This run uses the IHP SG13G2 PDK with a modified .lib file. The gates' delay, capacitance and power values were changed, so the results differ from those of the original IHP SG13G2. The other PDK files (.lef, .gds, wire RC) are unchanged.

[src/rtl/encrypt_pipe_pkg.sv]
`default_nettype none
// ============================================================================
// encrypt_pipe_pkg : shared constants, types and rotation helper of the
//                    shift-cipher back end.
// Revision         : 1.0
// ============================================================================
package encrypt_pipe_pkg;

  localparam int         ALPHA_LEN        = 26;
  localparam logic [7:0] ASCII_UPPER_BASE = 8'd65;
  localparam logic [7:0] ASCII_LOWER_BASE = 8'd97;
  localparam logic [7:0] ASCII_ERR        = 8'h3F;

  typedef logic [25:0] onehot_t;
  typedef logic [4:0]  alpha_idx_t;

  // Forward rotation; amt must be 0..25. An amt of 0 shifts the wrapped part fully out.
  function automatic onehot_t rotate_fwd(input onehot_t vec, input alpha_idx_t amt);
    return (vec << amt) | (vec >> (5'(ALPHA_LEN) - amt));
  endfunction

endpackage
`default_nettype wire

[src/rtl/encrypt_pipe_shift_rot_dec_enc.sv]
`default_nettype none
// ============================================================================
// onehot26_encoder : combinational 26-bit one-hot to index encoder with an
//                    exactly-one-bit-set valid flag.
// Revision         : 1.0
// ============================================================================
module onehot26_encoder
  import encrypt_pipe_pkg::*;
(
  input  onehot_t    i_onehot,
  output alpha_idx_t o_idx,
  output logic       o_valid
);

  always_comb begin
    o_idx = '0;
    for (int i = 0; i < ALPHA_LEN; i++) begin
      if (i_onehot[i]) begin
        o_idx = o_idx | alpha_idx_t'(i);
      end
    end
  end

  // Clearing the lowest set bit leaves zero only for a single-bit vector.
  assign o_valid = (i_onehot != '0) && ((i_onehot & (i_onehot - 26'd1)) == '0);

endmodule
`default_nettype wire

[src/rtl/encrypt_pipe_shift_rot_dec.sv]
`default_nettype none
// ============================================================================
// encrypt_pipe_shift_rot_dec : two-stage rotate/decode back end of the shift
//                              cipher with a per-stream key schedule.
// Revision                   : 1.0
// ============================================================================
module encrypt_pipe_shift_rot_dec
  import encrypt_pipe_pkg::*;
(
  input  logic        clk,
  input  logic        rst,
  input  logic        en_in,
  input  logic        is_alpha_upper_case_in,
  input  logic        is_alpha_low_case_in,
  input  logic [31:0] extended_shift_data_in,
  input  logic        shift_en,
  input  logic [3:0]  shift_amt,
  input  logic [2:0]  rot_freq,
  input  logic        mode,
  input  logic        clr,
  output logic        en_out,
  output logic [7:0]  dout,
  output logic        err_out,
  output logic [4:0]  key_offset_out
);

  localparam logic [5:0] c_alpha_len = 6'(ALPHA_LEN);
  localparam logic [4:0] c_last_idx  = 5'(ALPHA_LEN - 1);

  logic       w_is_letter;
  logic [5:0] w_sum;
  logic [5:0] w_sum_wrap;
  alpha_idx_t w_shift;
  alpha_idx_t w_rot_amt;
  onehot_t    w_rotated;
  logic       w_unused_bits;

  logic [2:0] r_char_cnt;
  alpha_idx_t r_offset;

  logic       r_a_en;
  logic       r_a_letter;
  logic       r_a_upper;
  logic [7:0] r_a_byte;
  onehot_t    r_a_vec;

  alpha_idx_t w_idx;
  logic       w_valid;
  logic [7:0] w_dout;
  logic       w_err;

  assign w_is_letter = en_in & shift_en & (is_alpha_upper_case_in ^ is_alpha_low_case_in);

  // Sum peaks at 15 + 25 = 40, so one conditional subtract reduces it mod 26.
  assign w_sum      = {2'b00, shift_amt} + {1'b0, r_offset};
  assign w_sum_wrap = (w_sum >= c_alpha_len) ? (w_sum - c_alpha_len) : w_sum;
  assign w_shift    = w_sum_wrap[4:0];
  assign w_rot_amt  = mode ? w_shift
                           : ((w_shift == '0) ? '0 : (c_alpha_len[4:0] - w_shift));
  assign w_rotated  = rotate_fwd(extended_shift_data_in[25:0], w_rot_amt);

  assign w_unused_bits = ^extended_shift_data_in[31:26];

  always_ff @(posedge clk or negedge rst) begin
    if (!rst) begin
      r_char_cnt <= '0;
      r_offset   <= '0;
    end else if (clr) begin
      r_char_cnt <= '0;
      r_offset   <= '0;
    end else if (w_is_letter && (rot_freq != 3'd0)) begin
      // >= keeps the schedule stepping if rot_freq shrinks below the current count.
      if (r_char_cnt >= (rot_freq - 3'd1)) begin
        r_char_cnt <= '0;
        r_offset   <= (r_offset == c_last_idx) ? '0 : (r_offset + 5'd1);
      end else begin
        r_char_cnt <= r_char_cnt + 3'd1;
      end
    end
  end

  assign key_offset_out = r_offset;

  always_ff @(posedge clk or negedge rst) begin
    if (!rst) begin
      r_a_en     <= 1'b0;
      r_a_letter <= 1'b0;
      r_a_upper  <= 1'b0;
      r_a_byte   <= '0;
      r_a_vec    <= '0;
    end else begin
      r_a_en     <= en_in;
      r_a_letter <= w_is_letter;
      r_a_upper  <= is_alpha_upper_case_in;
      r_a_byte   <= en_in ? extended_shift_data_in[7:0] : 8'h00;
      r_a_vec    <= w_is_letter ? w_rotated : '0;
    end
  end

  onehot26_encoder u_enc (
    .i_onehot (r_a_vec),
    .o_idx    (w_idx),
    .o_valid  (w_valid)
  );

  always_comb begin
    w_dout = 8'h00;
    w_err  = 1'b0;
    if (r_a_en) begin
      if (!r_a_letter) begin
        w_dout = r_a_byte;
      end else if (!w_valid) begin
        w_dout = ASCII_ERR;
        w_err  = 1'b1;
      end else begin
        w_dout = (r_a_upper ? ASCII_UPPER_BASE : ASCII_LOWER_BASE) + {3'b000, w_idx};
      end
    end
  end

  always_ff @(posedge clk or negedge rst) begin
    if (!rst) begin
      en_out  <= 1'b0;
      dout    <= 8'h00;
      err_out <= 1'b0;
    end else begin
      en_out  <= r_a_en;
      dout    <= w_dout;
      err_out <= w_err;
    end
  end

endmodule
`default_nettype wire

[config.mk]
export PLATFORM = ihp-sg13g2
export DESIGN_NAME = encrypt_pipe_shift_rot_dec
export DESIGN_NICKNAME = d
export VERILOG_FILES = /design/src/rtl/encrypt_pipe_pkg.sv /design/src/rtl/encrypt_pipe_shift_rot_dec_enc.sv /design/src/rtl/encrypt_pipe_shift_rot_dec.sv
export SDC_FILE = /design/constraint.sdc
export NUM_CORES = 1
export LEC_CHECK = 0
export ABC_AREA = 1
export BUFFER_PORTS_ARGS = -buffer_cell sg13g2_buf_2
export CORE_ASPECT_RATIO = 0.7
export CORE_MARGIN = 20
export CORE_UTILIZATION = 55
export DETAILED_ROUTE_END_ITERATION = 12
export LIB_FILES = /design/modified/sg13g2_stdcell_typ_1p20V_25C.lib
export PLACE_DENSITY = 0.73
export RECOVER_POWER = 25
export SLEW_MARGIN = 15
export SYNTH_ARGS = -nofsm -noshare
export SYNTH_HDL_FRONTEND = slang
export SYNTH_HIERARCHICAL = 1
export SYNTH_SLANG_ARGS = --single-unit
[constraint.sdc]
create_clock -name clk -period 7.3 [get_ports clk]
set_input_delay 0.73 -clock clk [delete_from_list [all_inputs] [get_ports clk]]
set_output_delay 0.73 -clock clk [all_outputs]
set_load 0.02 [all_outputs]
[ihp-sg13g2_excerpts/config.mk]
# Excerpt of ihp-sg13g2/config.mk
# The design's config.mk overrides what is set with ?=.
export DONT_USE_CELLS += \
sg13g2_lgcp_1 \
sg13g2_sighold \
sg13g2_slgcp_1 \
sg13g2_dfrbp_2
export IO_PLACER_V ?= Metal2
export IO_PLACER_H ?= Metal3
export CORE_MARGIN ?= 17.5
export PLACE_DENSITY ?= 0.65
export MIN_ROUTING_LAYER    ?= Metal2
export MAX_ROUTING_LAYER    ?= Metal5
[ihp-sg13g2_excerpts/tech.lef]
# Excerpt of ihp-sg13g2/lef/sg13g2_tech.lef
LAYER Metal1
  TYPE ROUTING ;
  DIRECTION HORIZONTAL ;
  PITCH 0.42 ;
  WIDTH 0.16 ;
END Metal1
LAYER Metal2
  TYPE ROUTING ;
  DIRECTION VERTICAL ;
  PITCH 0.48 ;
  WIDTH 0.20 ;
END Metal2
LAYER Metal3
  TYPE ROUTING ;
  DIRECTION HORIZONTAL ;
  PITCH 0.42 ;
  WIDTH 0.20 ;
END Metal3
LAYER Metal4
  TYPE ROUTING ;
  DIRECTION VERTICAL ;
  PITCH 0.48 ;
  WIDTH 0.20 ;
END Metal4
LAYER Metal5
  TYPE ROUTING ;
  DIRECTION HORIZONTAL ;
  PITCH 0.42 ;
  WIDTH 0.20 ;
END Metal5
# Excerpt of ihp-sg13g2/lef/sg13g2_stdcell.lef
SITE CoreSite
  CLASS CORE ;
  SIZE 0.48 BY 3.78 ;
END CoreSite
[ihp-sg13g2_excerpts/setRC.tcl]
# Excerpt of ihp-sg13g2/setRC.tcl
# Resistance in kohm and capacitance in pF, per um of wire. Final timing uses extracted values instead.
set_layer_rc -layer Metal2 -resistance 2.53519E-03 -capacitance 1.69121E-04
set_layer_rc -layer Metal3 -resistance 1.54329E-03 -capacitance 1.82832E-04
set_layer_rc -layer Metal4 -resistance 6.31424E-04 -capacitance 1.66454E-04
set_layer_rc -layer Metal5 -resistance 6.84051E-04 -capacitance 8.57431E-05
set_wire_rc -signal -resistance 2.07259E-03 -capacitance 1.73072E-04
set_wire_rc -clock -resistance 2.48603E-03 -capacitance 1.44812E-04
[ihp-sg13g2_excerpts/modified/cells.lib]
/* modified .lib (not the original values) */
/* An excerpt, not the whole library; the values are the modified ones that the flow read. Cells:
   for some kinds of gate, the type with the most instances after synthesis (run 1). It also covers
   part of the worst setup path after layout (run 1). Some of that path's arcs have their delay
   table, with only the index points near the path's slews and loads. Further tables are examples,
   with their first few index points only. Other cells, attributes and tables are omitted. */
/* /design/modified/sg13g2_stdcell_typ_1p20V_25C.lib (modified) */
library (sg13g2_stdcell_typ_1p20V_25C) {
  delay_model : table_lookup;
  capacitive_load_unit (1,pf);
  leakage_power_unit : "1pW";
  time_unit : "1ns";
  voltage_unit : "1V";
  nom_voltage : 1.2;
  power_lut_template (POWER_7x7ds1) {
    variable_1 : input_transition_time;
    variable_2 : total_output_net_capacitance;
  }
  lu_table_template (TIMING_DELAY_7x7ds1) {
    variable_1 : input_net_transition;
    variable_2 : total_output_net_capacitance;
  }
  power_lut_template (passive_POWER_7x1ds1) {
    variable_1 : input_transition_time;
  }
  cell (sg13g2_a21o_1) {
    area : 12.7008;
    cell_leakage_power : 189.955;
    pin (X) {
      direction : "output";
      function : "((A1*A2)+B1)";
      max_capacitance : 0.3;
      timing () {
        related_pin : "A1";
        timing_sense : positive_unate;
        timing_type : combinational;
        cell_rise (TIMING_DELAY_7x7ds1) {
          index_1 ("0.0186, 0.0966, 0.174");
          index_2 ("0.001, 0.0234");
          values ( \
            "0.141345, 0.265055", \
            "0.204125, 0.328053", \
            "0.248617, 0.374511" \
          );
        }
      }
    }
    pin (A1) {
      direction : "input";
      capacitance : 0.00222842;
    }
    pin (A2) {
      direction : "input";
      capacitance : 0.00230202;
    }
    pin (B1) {
      direction : "input";
      capacitance : 0.00215794;
    }
  }
  cell (sg13g2_and2_1) {
    area : 9.072;
    cell_leakage_power : 152.747;
    pin (X) {
      direction : "output";
      function : "(A*B)";
      max_capacitance : 0.3;
      timing () {
        related_pin : "A";
        timing_sense : positive_unate;
        timing_type : combinational;
        cell_rise (TIMING_DELAY_7x7ds1) {
          index_1 ("0.0186, 0.0966");
          index_2 ("0.001, 0.0234");
          values ( \
            "0.123313, 0.251253", \
            "0.183186, 0.312936" \
          );
        }
      }
    }
    pin (A) {
      direction : "input";
      capacitance : 0.00256799;
    }
    pin (B) {
      direction : "input";
      capacitance : 0.00256148;
    }
  }
  cell (sg13g2_buf_1) {
    area : 7.2576;
    cell_leakage_power : 91.5631;
    pin (X) {
      direction : "output";
      function : "A";
      max_capacitance : 0.3;
      timing () {
        related_pin : "A";
        timing_sense : positive_unate;
        timing_type : combinational;
        cell_rise (TIMING_DELAY_7x7ds1) {
          index_1 ("0.0186, 0.0966, 0.174, 0.3294, 0.6408");
          index_2 ("0.0234, 0.039");
          values ( \
            "0.142991, 0.197025", \
            "0.185043, 0.239165", \
            "0.211766, 0.265785", \
            "0.251353, 0.305271", \
            "0.30877, 0.362225" \
          );
        }
      }
    }
    pin (A) {
      direction : "input";
      capacitance : 0.00160701;
    }
  }
  cell (sg13g2_dfrbpq_1) {
    area : 48.9888;
    cell_leakage_power : 362.466;
    pin (Q) {
      direction : "output";
      function : "IQ";
      max_capacitance : 0.3;
      timing () {
        related_pin : "CLK";
        timing_sense : non_unate;
        timing_type : rising_edge;
        cell_rise (TIMING_DELAY_7x7ds1) {
          index_1 ("0.0186, 0.0966");
          index_2 ("0.001, 0.0234, 0.039");
          values ( \
            "0.271983, 0.385507, 0.460877", \
            "0.337356, 0.451881, 0.527453" \
          );
        }
      }
    }
    pin (CLK) {
      direction : "input";
      capacitance : 0.00210496;
      internal_power () {
        rise_power (passive_POWER_7x1ds1) {
          index_1 ("0.0186, 0.0966, 0.174");
          values ( \
            "0.01889, 0.0182295, 0.0182746" \
          );
        }
      }
    }
    pin (D) {
      direction : "input";
      capacitance : 0.00107891;
    }
    pin (RESET_B) {
      direction : "input";
      capacitance : 0.00386586;
    }
    ff (IQ,IQN) {
      clear : "RESET_B'";
      clocked_on : "CLK";
      next_state : "D";
    }
  }
  cell (sg13g2_inv_1) {
    area : 5.4432;
    cell_leakage_power : 56.7029;
    pin (Y) {
      direction : "output";
      function : "!(A)";
      max_capacitance : 0.3;
      internal_power () {
        related_pin : "A";
        rise_power (POWER_7x7ds1) {
          index_1 ("0.0186, 0.0966, 0.174");
          index_2 ("0.001, 0.0234, 0.039");
          values ( \
            "0.00191315, 0.00246019, 0.00245267", \
            "0.00191258, 0.00215567, 0.00225226", \
            "0.00214376, 0.00208549, 0.00214384" \
          );
        }
      }
    }
    pin (A) {
      direction : "input";
      capacitance : 0.00229396;
    }
  }
  cell (sg13g2_inv_2) {
    area : 7.2576;
    pin (Y) {
      direction : "output";
      function : "!(A)";
      max_capacitance : 0.6;
      timing () {
        related_pin : "A";
        timing_sense : negative_unate;
        timing_type : combinational;
        cell_rise (TIMING_DELAY_7x7ds1) {
          index_1 ("0.0186, 0.0966");
          index_2 ("0.001, 0.0468");
          values ( \
            "0.0257498, 0.121395", \
            "0.0484754, 0.182471" \
          );
        }
      }
    }
    pin (A) {
      direction : "input";
      capacitance : 0.0045399;
    }
  }
  cell (sg13g2_nand2_1) {
    area : 7.2576;
    cell_leakage_power : 64.9965;
    pin (Y) {
      direction : "output";
      function : "!(A*B)";
      max_capacitance : 0.3;
      timing () {
        related_pin : "A";
        timing_sense : negative_unate;
        timing_type : combinational;
        cell_fall (TIMING_DELAY_7x7ds1) {
          index_1 ("0.0186, 0.0966, 0.174");
          index_2 ("0.001, 0.0234");
          values ( \
            "0.0340687, 0.14028", \
            "0.0598123, 0.187127", \
            "0.0743232, 0.227354" \
          );
        }
      }
      internal_power () {
        related_pin : "B";
        rise_power (POWER_7x7ds1) {
          index_1 ("0.0186, 0.0966, 0.174");
          index_2 ("0.001, 0.0234, 0.039");
          values ( \
            "0.00178388, 0.0019188, 0.00189623", \
            "0.00164437, 0.00179431, 0.00179907", \
            "0.00175076, 0.00173792, 0.00177185" \
          );
        }
      }
    }
    pin (A) {
      direction : "input";
      capacitance : 0.00271277;
    }
    pin (B) {
      direction : "input";
      capacitance : 0.00279943;
    }
  }
  cell (sg13g2_nand2_2) {
    area : 10.8864;
    pin (Y) {
      direction : "output";
      function : "!(A*B)";
      max_capacitance : 0.6;
      timing () {
        related_pin : "A";
        timing_sense : negative_unate;
        timing_type : combinational;
        cell_fall (TIMING_DELAY_7x7ds1) {
          index_1 ("0.0186, 0.0966, 0.174");
          index_2 ("0.001, 0.0468, 0.078");
          values ( \
            "0.0313677, 0.14519, 0.220333", \
            "0.0549905, 0.19197, 0.268026", \
            "0.0683191, 0.232603, 0.313324" \
          );
        }
      }
    }
    pin (A) {
      direction : "input";
      capacitance : 0.00525612;
    }
    pin (B) {
      direction : "input";
      capacitance : 0.00537034;
    }
  }
  cell (sg13g2_nor2_1) {
    area : 7.2576;
    cell_leakage_power : 67.168;
    pin (Y) {
      direction : "output";
      function : "!(A+B)";
      max_capacitance : 0.3;
      timing () {
        related_pin : "A";
        timing_sense : negative_unate;
        timing_type : combinational;
        cell_rise (TIMING_DELAY_7x7ds1) {
          index_1 ("0.0186, 0.0966, 0.174");
          index_2 ("0.001, 0.0234");
          values ( \
            "0.0788621, 0.325084", \
            "0.123348, 0.383595", \
            "0.14752, 0.434648" \
          );
        }
      }
    }
    pin (A) {
      direction : "input";
      capacitance : 0.00215888;
    }
    pin (B) {
      direction : "input";
      capacitance : 0.00207253;
    }
  }
  cell (sg13g2_o21ai_1) {
    area : 9.072;
    cell_leakage_power : 72.1848;
    pin (Y) {
      direction : "output";
      function : "!((A1+A2)*B1)";
      max_capacitance : 0.3;
      timing () {
        related_pin : "A1";
        timing_sense : negative_unate;
        timing_type : combinational;
        cell_rise (TIMING_DELAY_7x7ds1) {
          index_1 ("0.0186, 0.0966, 0.174");
          index_2 ("0.001, 0.0234, 0.039");
          values ( \
            "0.12232, 0.409237, 0.605701", \
            "0.174487, 0.468539, 0.66552", \
            "0.208408, 0.51929, 0.716992" \
          );
        }
      }
    }
    pin (A1) {
      direction : "input";
      capacitance : 0.00232637;
    }
    pin (A2) {
      direction : "input";
      capacitance : 0.00230501;
    }
    pin (B1) {
      direction : "input";
      capacitance : 0.00221464;
    }
  }
  cell (sg13g2_or2_1) {
    area : 9.072;
    cell_leakage_power : 133.278;
    pin (X) {
      direction : "output";
      function : "(A+B)";
      max_capacitance : 0.3;
      timing () {
        related_pin : "A";
        timing_sense : positive_unate;
        timing_type : combinational;
        cell_rise (TIMING_DELAY_7x7ds1) {
          index_1 ("0.0186, 0.0966");
          index_2 ("0.001, 0.0234, 0.039");
          values ( \
            "0.0698947, 0.151703, 0.20556", \
            "0.115978, 0.198435, 0.252357" \
          );
        }
      }
    }
    pin (A) {
      direction : "input";
      capacitance : 0.00212313;
    }
    pin (B) {
      direction : "input";
      capacitance : 0.00197552;
    }
  }
  cell (sg13g2_xnor2_1) {
    area : 14.5152;
    cell_leakage_power : 190.872;
    pin (Y) {
      direction : "output";
      function : "!(A^B)";
      max_capacitance : 0.3;
      timing () {
        related_pin : "A";
        timing_sense : non_unate;
        timing_type : combinational;
        cell_rise (TIMING_DELAY_7x7ds1) {
          index_1 ("0.0186, 0.0966");
          index_2 ("0.001, 0.0234, 0.039");
          values ( \
            "0.0783304, 0.268438, 0.39794", \
            "0.11799, 0.31476, 0.444786" \
          );
        }
      }
    }
    pin (A) {
      direction : "input";
      capacitance : 0.00562179;
    }
    pin (B) {
      direction : "input";
      capacitance : 0.00508831;
    }
  }
}
(results with the modified .lib)
* The excerpt's cells in the synthesized netlist (run 1)
** Cells by type
- nand2_1 :: count 360, area 2612.7 µm²
- inv_1 :: count 132, area 718.5 µm²
- o21ai_1 :: count 60, area 544.3 µm²
- dfrbpq_1 :: count 55, area 2694.4 µm²
- nand2_2 :: count 44, area 479.0 µm²
- nor2_1 :: count 16, area 116.1 µm²
- buf_1 :: count 14, area 101.6 µm²
- inv_2 :: count 11, area 79.8 µm²
- a21o_1 :: count 4, area 50.8 µm²
- or2_1 :: count 3, area 27.2 µm²
- xnor2_1 :: count 2, area 29.0 µm²
- and2_1 :: count 1, area 9.1 µm²
- other types (19) :: count 329, area 3380.1 µm²
- all cells :: count 1031, area 10842.7 µm²

* Worst setup path after layout (run 1), arc by arc
With extracted wires. A load is pins plus wire; the timer also models wire resistance, so a delay can differ from the table's value at that load.
** Launch
- Kind :: input -> register
- Arrival at the input port :: 0.7300 ns
** Arcs
- buf_2 :: pins A->X, edges fall->fall, input wire delay 0.0001 ns, slew at the input 0.0001 ns, fanout 3, load capacitance 0.0109 pF, arc delay 0.0814 ns
- inv_1 :: pins A->Y, edges fall->rise, input wire delay 0.0001 ns, slew at the input 0.0353 ns, fanout 1, load capacitance 0.0033 pF, arc delay 0.0457 ns
- nand2_1 :: pins A->Y, edges rise->fall, input wire delay 0.0000 ns, slew at the input 0.0351 ns, fanout 2, load capacitance 0.0072 pF, arc delay 0.0703 ns
- nand2_1 :: pins B->Y, edges fall->rise, input wire delay 0.0000 ns, slew at the input 0.0824 ns, fanout 1, load capacitance 0.0086 pF, arc delay 0.0837 ns
- nand2_2 :: pins A->Y, edges rise->fall, input wire delay 0.0001 ns, slew at the input 0.0647 ns, fanout 3, load capacitance 0.0148 pF, arc delay 0.0836 ns
- nand2_2 :: pins A->Y, edges fall->rise, input wire delay 0.0002 ns, slew at the input 0.0687 ns, fanout 1, load capacitance 0.0071 pF, arc delay 0.0488 ns
- nand2_2 :: pins A->Y, edges rise->fall, input wire delay 0.0000 ns, slew at the input 0.0488 ns, fanout 3, load capacitance 0.0161 pF, arc delay 0.0808 ns
- nand2_2 :: pins A->Y, edges fall->rise, input wire delay 0.0003 ns, slew at the input 0.0853 ns, fanout 2, load capacitance 0.0098 pF, arc delay 0.0599 ns
- nand2_1 :: pins A->Y, edges rise->fall, input wire delay 0.0001 ns, slew at the input 0.0553 ns, fanout 1, load capacitance 0.0057 pF, arc delay 0.0704 ns
- nand2_2 :: pins A->Y, edges fall->rise, input wire delay 0.0000 ns, slew at the input 0.0551 ns, fanout 2, load capacitance 0.0099 pF, arc delay 0.0499 ns
- nand2_2 :: pins A->Y, edges rise->fall, input wire delay 0.0001 ns, slew at the input 0.0536 ns, fanout 3, load capacitance 0.0125 pF, arc delay 0.0731 ns
- inv_2 :: pins A->Y, edges fall->rise, input wire delay 0.0001 ns, slew at the input 0.0596 ns, fanout 2, load capacitance 0.0108 pF, arc delay 0.0624 ns
- [... 6 more ...]
- nand3_1 :: pins A->Y, edges rise->fall, input wire delay 0.0001 ns, slew at the input 0.0721 ns, fanout 8, load capacitance 0.0462 pF, arc delay 0.3852 ns
- nand2_2 :: pins A->Y, edges fall->rise, input wire delay 0.0012 ns, slew at the input 0.4453 ns, fanout 5, load capacitance 0.0264 pF, arc delay 0.1843 ns
- buf_1 :: pins A->X, edges rise->rise, input wire delay 0.0002 ns, slew at the input 0.1595 ns, fanout 8, load capacitance 0.0388 pF, arc delay 0.2598 ns
- buf_1 :: pins A->X, edges rise->rise, input wire delay 0.0006 ns, slew at the input 0.2031 ns, fanout 6, load capacitance 0.0306 pF, arc delay 0.2439 ns
- nand2_1 :: pins A->Y, edges rise->fall, input wire delay 0.0002 ns, slew at the input 0.1627 ns, fanout 2, load capacitance 0.0075 pF, arc delay 0.1157 ns
- nand3_1 :: pins C->Y, edges fall->rise, input wire delay 0.0000 ns, slew at the input 0.0927 ns, fanout 2, load capacitance 0.0105 pF, arc delay 0.1049 ns
- nand3_1 :: pins A->Y, edges rise->fall, input wire delay 0.0002 ns, slew at the input 0.0833 ns, fanout 2, load capacitance 0.0208 pF, arc delay 0.2188 ns
- nand2_1 :: pins A->Y, edges fall->rise, input wire delay 0.0004 ns, slew at the input 0.2184 ns, fanout 1, load capacitance 0.0057 pF, arc delay 0.0938 ns
- nand2_1 :: pins A->Y, edges rise->fall, input wire delay 0.0001 ns, slew at the input 0.0882 ns, fanout 1, load capacitance 0.0030 pF, arc delay 0.0684 ns
- nand2_1 :: pins B->Y, edges fall->rise, input wire delay 0.0000 ns, slew at the input 0.0558 ns, fanout 1, load capacitance 0.0059 pF, arc delay 0.0617 ns
- nand2_2 :: pins A->Y, edges rise->fall, input wire delay 0.0000 ns, slew at the input 0.0486 ns, fanout 1, load capacitance 0.0049 pF, arc delay 0.0508 ns
- inv_2 :: pins A->Y, edges fall->rise, input wire delay 0.0000 ns, slew at the input 0.0518 ns, fanout 1, load capacitance 0.0032 pF, arc delay 0.0408 ns
** At the end point
- Arrival :: 3.9468 ns
- Data required time :: 7.3047 ns
- Path slack :: 3.3579 ns

(results with the modified .lib)
==> metrics.csv, run 1 <==
metric,value,unit
postcts setup bufs,0,
Die ar.,0.0327,mm2
Syn Nets,1078,
clk_skew,3.05,ps
CP Capture Point,r_a_vec[3]$_DFF_PN0_,
row count,30,
period utilization,54.0,%
pins over their fanout limit,0,
Global Route Usage Sum,10.3,%
peak supply drop,6020,uV
hold crit path type,flop to flop,
CTS H-Tree Depth,3,
grt ovf,0,
crit path max fanout,8,
first-pass GRT wire length,39.1,mm
LEAKAGE,334,nW
R2R Setup Slk,3490,ps
Final WS setup,3360,ps
Worst path slowest cell,nand3_1,
Die H,157,um
Sink Count,55,
outcome,"complete, no violations",
core area,0.0190,mm2
RSZ-0062 raised after global routing,no,
Post-DP HPWL,21.0,mm
PwrDens,227,mW/mm2
CP Class,input pin to flop,
Resize count post-CTS,0,
FILL cells,1200,
Initial Util,57.1,%
Synthesis Warnings,4,
R2R Path End,r_a_vec[3]$_DFF_PN0_,
clk buf depth,2,
crit path launch,shift_amt[1],
worst slack at placement,3230,ps
GPL Wtd Cong,0.517,
Routed WL,24.4,mm
"flops & latches, synth",55,
antenna violations before repair,0,
number of setup violations in the final report,0,
Root Buffer,buf_8,
final hold vios,0,
area grow syn2layout,5.36,%
Hold Path Cell Cnt,0,
biggest cell delay along the critical path,390,ps
tap cells,0,
required time worst endpoint,7300,ps
placed inst area,0.0112,mm2
"Primary FF master, synth",dfrbpq_1,
final instance area,0.0114,mm2
cell mode on critical path,nand2_2,
Worst-Margin Slew,484,ps
pin count of the biggest net entering global routing,9,
post-route ant nets,0,
Slew HR,80.7,%
RR Startpoint,key_offset_out[2]$_DFFE_PN0P_,
CP startpoint kind,input pin,
Tmin final,3940,ps
Via Count,6504,
Final Net Count,1170,
"Distinct cells, synth",31,
Port Buffer Count,55,
initial DRC count,273,
CP Capture Type,flop,
post-synthesis sequential area ratio,24.8,%
Max Clk Rate,0.254,GHz
worst r2r path cells,24,
Post-CTS Hold Buffers,0,
share of layout cells above drive strength 1,12.1,%
vias in the first global route,6500,
I/O Pins,62,
Synth Area per Inst,10.5,um2
Critical Path AT,3950,ps
worst skew pair latency,210,ps
TritonCTS clock tree,built,
Syn Inst Count,1031,
# DRC,0,
Max Cap Viol,0,
WL/cell,21.7,um
Fin Setup TNS,0,ps
"Reg clk slew, reported paths",30,ps
"Slew Viols, Final",0,
antenna cells,0,
Num CTS Buffers,9,
drt first pass iters,4,
mapped cell area,0.0108,mm2
Vias/cell,5.80,
final hold slack,378,ps
die width,208,um
-- placed cells by master (no fill, tap or decap), types with 2 or more instances in the layout --
cell type and count:
xnor2_1 2, a22oi_1 3, nand2_2 44, nor4_1 2, xor2_1 2, nand4_1 13
buf_1 78, nand3_1 201, a21o_1 4, nand2b_2 4, nand2_1 360, nor2_1 16
dfrbpq_1 55, nor3_1 3, nand2b_1 41, inv_4 8, o21ai_1 60, nor2_2 5
inv_2 11, nand3b_1 7, buf_2 52, inv_1 133, a21oi_1 2, buf_8 9
or2_1 3
-- kinds of logic (layout without fill, tap and decap cells) --
kind of cell              Yosys count  count (layout)  share of synthesized area, %
buffers and inverters             201             292                          14.6
DFF                                55              55                          24.8
AOI/OAI and AO/OA                  69              69                          5.96
xor gates and xnor gates            4               4                         0.535
and+or+nand+nor                   702             702                          54.1
-- flip-flops by register name (all words and copies together) (netlist names) --
name            count
r_a_upper           1
en_out              1
r_a_vec            26
r_a_en              1
r_char_cnt          3
key_offset_out      5
err_out             1
dout                8
r_a_byte            8
r_a_letter          1
-- critical path, delay by kind of cell --
kind / cells / cell delay [ps]
buffers and inverters: 7 / 830
AND/OR/NAND/NOR: 23 / 2350
-- report_power, final --
group          total [W]  internal [W]  switching [W]
registers       0.000843      0.000820      0.0000229
clock network   0.000210      0.000153      0.0000568
logic            0.00154      0.000555       0.000984
total            0.00259       0.00153        0.00106
-- metrics by stage --
step                utilization, %  power (W)  cells
global placement              59.0    0.00233   1112
global route                  60.1    0.00278   1122
finish                        60.1    0.00259   1122
detailed placement            59.0    0.00235   1112
floorplan                        -    0.00211   1031
CTS                           60.2    0.00256   1122
-- per-layer routing --
layer / vias to the layer above / GRT usage, % / wire (um)
Metal1: 3463 / - / -
Metal2: 2884 / 22.2 / 10900
Metal3: 155 / 19.1 / 12800
Metal4: 2 / 0 / 694
Metal5: - / 0 / 6
-- synthesized netlist by cell type (2+ instances only) --
| master | number | share of area [%] |
|---|---|---|
| nand4_1 | 13 | 1.3 |
| a21o_1 | 4 | 0.47 |
| a22oi_1 | 3 | 0.30 |
| a21oi_1 | 2 | 0.17 |
| nand2_1 | 360 | 24 |
| buf_1 | 14 | 0.94 |
| nor2_1 | 16 | 1.1 |
| nand2_2 | 44 | 4.4 |
| o21ai_1 | 60 | 5.0 |
| xnor2_1 | 2 | 0.27 |
| nand2b_2 | 4 | 0.54 |
| xor2_1 | 2 | 0.27 |
| nor3_1 | 3 | 0.25 |
| inv_2 | 11 | 0.74 |
| nor4_1 | 2 | 0.20 |
| nand3_1 | 201 | 17 |
| buf_8 | 11 | 2.4 |
| buf_4 | 11 | 1.5 |
| or2_1 | 3 | 0.25 |
| nand3b_1 | 7 | 0.82 |
| inv_4 | 8 | 0.80 |
| buf_2 | 12 | 1.0 |
| dfrbpq_1 | 55 | 25 |
| nor2_2 | 5 | 0.50 |
| nand2b_1 | 41 | 3.4 |
| inv_1 | 132 | 6.6 |
-- worst min-delay path by stage --
stage / start / endpoint / slack [ps]
after CTS: r_a_en$_DFF_PN0_ / en_out$_DFF_PN0_ / 380
after detailed placement: r_a_en$_DFF_PN0_ / en_out$_DFF_PN0_ / 370
after global routing: r_a_en$_DFF_PN0_ / en_out$_DFF_PN0_ / 400
final: r_a_en$_DFF_PN0_ / en_out$_DFF_PN0_ / 380
after global placement: r_a_en$_DFF_PN0_ / en_out$_DFF_PN0_ / 340
after floorplan: r_a_en$_DFF_PN0_ / en_out$_DFF_PN0_ / 330
-- cell type report --
class | instances | area [um2] | area share, %
multi-input cells | 775 | 6570 | 57.5
repair buffers | 130 | 1040 | 9.09
flip-flops and latches | 55 | 2690 | 23.6
clock buffers | 9 | 212 | 1.86
inverters | 152 | 904 | 7.91
clock inverters | 1 | 5.44 | 0.0476
Power figures use the tool's default switching activity.
==> run 2: changes to the inputs <==
Settings changed: ABC_AREA 1 to 0, PLACE_DENSITY 0.73 to 0.72.
Clock period 7.3 ns to 4 ns, I/O delays scaled along.
(results with the modified .lib)
==> run 2 against run 1 <==
Against the previous run: critical endpoint is now r_a_vec[24]$_DFF_PN0_; power is 120% higher; core utilization increased by 13 points; combinational power increased by 140%; the flow now finishes with violations (setup timing); worst setup slack got worse by 3800 ps.
==> metrics.csv, run 2 <==
metric,value,unit,change
mapped cell area,0.0132,mm2,was 0.0108 mm2
WL Metal4,3.91,mm,was 694 um
worst skew pair latency,200,ps,was 210 ps
Non-Filler Instances,1501,,was 1122
hold crit path type,input pin to flop,,was flop to flop
post-route ant nets,0,,unchanged
Max Cap Viol,0,,unchanged
antenna violations before repair,0,,unchanged
Synth Area per Inst,12.0,um2,was 10.5 um2
mux share of post-synthesis cell area,11.5,%,was 0%
failing checks,setup timing,,
CP Capture Type,flop,,unchanged
Clock Power Share,6.8,%,was 8.1%
Crit path max-delay family,compound AO/OA/AOI/OAI gates,,was simple AND/OR/NAND/NOR gates
Die ar.,0.0383,mm2,was 0.0327 mm2
Largest Register,r_a_vec,,unchanged
Slew HR,82.5,%,was 80.7%
required time worst endpoint,3940,ps,was 7300 ps
Sw Share,31.9,%,was 41.0%
biggest cell delay along the critical path,410,ps,was 390 ps
"most common cell after layout, fill and taps aside",buf_1,,was nand2_1
# DRC,0,,unchanged
area grow syn2layout,28.4,%,was 5.36%
Root Buffer,buf_8,,unchanged
Vias/cell,6.78,,was 5.80
"area leader, netlist",dfrbpq_1,,unchanged
Post-DP HPWL,32.7,mm,was 21.0 mm
Routed WL,41.9,mm,was 24.4 mm
Via Count,10200,,was 6504
die width,225,um,was 208 um
"Distinct cells, synth",38,,was 31
Post-synth top cells,"130 x nor2_1, 118 x o21ai_1, 96 x nand2_1",,"was 360 x nand2_1, 201 x nand3_1, 132 x inv_1"
row count,33,,was 30
clk buf depth,2,,unchanged
sequential share of power,27.0,%,was 32.5%
Syn Nets,1151,,was 1078
CP bufs+invs,10,,was 7
most frequent cells in the layout,"343 x buf_1, 147 x buf_2, 118 x nor2_1, 118 x o21ai_1, 89 x nand2_1",,"was 360 x nand2_1, 201 x nand3_1, 133 x inv_1"
internal power,0.00381,W,was 0.00153 W
XOR/XNOR Fraction of Synth Area,1.75,%,was 0.535%
CP Class,flop to flop,,was input pin to flop
Sink Count,55,,unchanged
"Slew Viols, Final",0,,unchanged
biggest regs,"r_a_vec x26, dout x8, r_a_byte x8",,unchanged
"Core Util, Final",73.6,%,was 60.1%
RSZ-0062 raised after global routing,yes,,was no
cell mode on critical path,buf_2,,was nand2_2
"flops & latches, synth",55,,unchanged
first-pass GRT wire length,62.5,mm,was 39.1 mm
drt first pass iters,5,,was 4
tap cells,0,,unchanged
final hold vios,0,,unchanged
"count leader, synth",nor2_1,,was nand2_1
Metal2 Wirelength,16.9,mm,was 10.9 mm
vias in the first global route,9508,,was 6500
Synthesis Warnings,4,,unchanged
Worst path slowest cell,o21ai_1,,was nand3_1
Num CTS Buffers,9,,unchanged
final hold slack,358,ps,was 378 ps
"Primary FF master, synth",dfrbpq_1,,unchanged
Metal3 wire len,20.6,mm,was 12.8 mm
placed cells,1396,,was 1112
worst slack at placement,-314,ps,was 3230 ps
pin count of the biggest net entering global routing,9,,unchanged
Max Used Layer,Metal5,,unchanged
"Reg clk slew, reported paths",40,ps,was 30 ps
WL/cell,27.9,um,was 21.7 um
share of layout cells above drive strength 1,17.2,%,was 12.1%
antenna cells,0,,unchanged
Final Net Count,1549,,was 1170
post-synthesis sequential area ratio,20.4,%,was 24.8%
period utilization,110,%,
Tmin final,4400,ps,
peak supply drop,8770,uV,was 6020 uV
CP startpoint kind,flop,,was input pin
PwrDens,329,mW/mm2,was 227 mW/mm2
crit path max fanout,4,,was 8
max FFs per register,26,,unchanged
GPL Wtd Cong,0.568,,was 0.517
FILL cells,1166,,was 1200
Compound-Gate Fraction of Synth Area,23.3,%,was 5.96%
LEAKAGE,357,nW,was 334 nW
I/O Pins,62,,unchanged
number of setup violations in the final report,26,,was 0
TritonCTS clock tree,built,,unchanged
Critical Path AT,4340,ps,was 3950 ps
largest family of logic cells by synthesized area,simple AND/OR/NAND/NOR gates,,unchanged
Global Route Usage Sum,13.7,%,was 10.3%
Max Clk Rate,0.227,GHz,
worst path cell trace,buf_8 > nor2_2 > buf_1 > o21ai_1 > buf_2 > buf_2 > a221oi_1 > a21o_1 > buf_2 > and2_1 > a21oi_2 > nor3_2 > buf_2 > buf_1 > buf_8 > buf_16 > nor2_2 > buf_1 > nor2_1 > nor3_2 > o21ai_1 > o21ai_1,,
Worst-Margin Slew,438,ps,was 484 ps
Port Buffer Count,55,,unchanged
Die H,170,um,was 157 um
initial DRC count,985,,was 273
grt ovf,0,,unchanged
Syn Inst Count,1104,,was 1031
simple-gate area share of the yosys netlist,32.4,%,was 54.1%
Comb pwr share,66.2,%,was 59.4%
share of the synthesized area in the top cell type,20.4,%,was 24.8%
CTS H-Tree Depth,3,,unchanged
Final WS setup,-405,ps,was 3360 ps
net switching power,0.00179,W,was 0.00106 W
core area,0.0231,mm2,was 0.0190 mm2
outcome,"finished, violations left",,"was complete, no violations"
clk_skew,4.18,ps,was 3.05 ps
"top cells by area, synth","dfrbpq_1 20%, mux2_1 8.6%, o21ai_1 8.1%",,"was dfrbpq_1 25%, nand2_1 24%, nand3_1 17%"
pins over their fanout limit,0,,unchanged
Initial Util,57.3,%,was 57.1%
-- run 2: cell types whose count changed in the layout (fill, tap and decap cells not counted), moves of 39 or more --
cell / previous run / this run
mux2_1: 0 / 63
nand2_1: 360 / 89
a22oi_1: 3 / 42
inv_1: 133 / 43
buf_2: 52 / 147
a21oi_1: 2 / 73
nor2_1: 16 / 118
o21ai_1: 60 / 118
a221oi_1: 0 / 39
buf_1: 78 / 343
nand3_1: 201 / 58
-- run 2: final timing paths --
path,from,cells after the start,slack [ps],to
max in group asynchronous,rst,5,2410,r_a_vec[23]$_DFF_PN0_
worst max-delay path,key_offset_out[1]$_DFFE_PN0P_,22,-400,r_a_vec[24]$_DFF_PN0_
worst max register to register,key_offset_out[1]$_DFFE_PN0P_,22,-400,r_a_vec[24]$_DFF_PN0_
worst min-delay path,en_in,1,360,r_a_en$_DFF_PN0_
worst min register to register,r_a_byte[6]$_DFF_PN0_,2,500,dout[6]$_DFF_PN0_
min in group asynchronous,rst,1,480,dout[4]$_DFF_PN0_
-- run 2: kinds of logic (layout without fill, tap and decap cells) --
group                  after synthesis  after routing
AO/OA/AOI/OAI                      300            300
XOR/XNOR                            16             16
buffers and inverters              175            572
flip-flops                          55             55
multiplexers                        73             73
AND/OR/NAND/NOR                    485            485
-- run 2: worst reg2reg max path, delay by kind of cell, from the launching register on --
kind / cells / stage delay [ps]
AOI/OAI and AO/OA: 6 / 1550
buffers and inverters: 10 / 1230
and+or+nand+nor: 6 / 1030
DFF: 1 / 340
-- run 2: what timing repair did --
action                     CTS  global route
hold endpoints to repair     0             0
setup buffers               28            73
hold buffers                 0             0
gates resized for setup     22           105
setup endpoints to repair   26            26
pin swaps                   23            92
-- run 2: routing by layer --
layer | up-vias | global-route usage (%)
Metal1 | 4784 | -
Metal4 | 53 | 0.280
Metal2 | 4577 | 30.0
Metal5 | - | 0.0629
Metal3 | 768 | 25.1
-- run 2: power by group through the flow --
| stage | clock (W) | sequential [W] | combinational (W) |
|---|---|---|---|
| 6_report | 0.000383 | 0.00151 | 0.00371 |
| 5_1_grt | 0.000406 | 0.00152 | 0.00390 |
| 4_1_cts | 0.000387 | 0.00150 | 0.00307 |
| 3_5_place_dp | 0 | 0.00152 | 0.00296 |
| 3_3_place_gp | 0 | 0.00152 | 0.00292 |
| 2_1_floorplan | 0 | 0.00151 | 0.00184 |
-- run 2: final cells by class --
type | instances | area (um2) | share of cell area, %
sequential | 55 | 2700 | 15.9
inverter | 44 | 243 | 1.43
multi-input combinational | 874 | 9390 | 55.2
clock buffer | 9 | 212 | 1.25
timing repair buffer | 518 | 4450 | 26.2
clock inverter | 1 | 5.44 | 0.0320
-- run 2: per-stage QoR --
stage,total power (W),setup TNS [ps],instance area (um2)
6_report,0.00560,-8120,17000
5_1_grt,0.00583,-14420,17000
4_1_cts,0.00496,-19.8,15900
3_5_place_dp,0.00448,-5620,15400
3_3_place_gp,0.00443,-3940,15400
2_1_floorplan,0.00335,0,13200
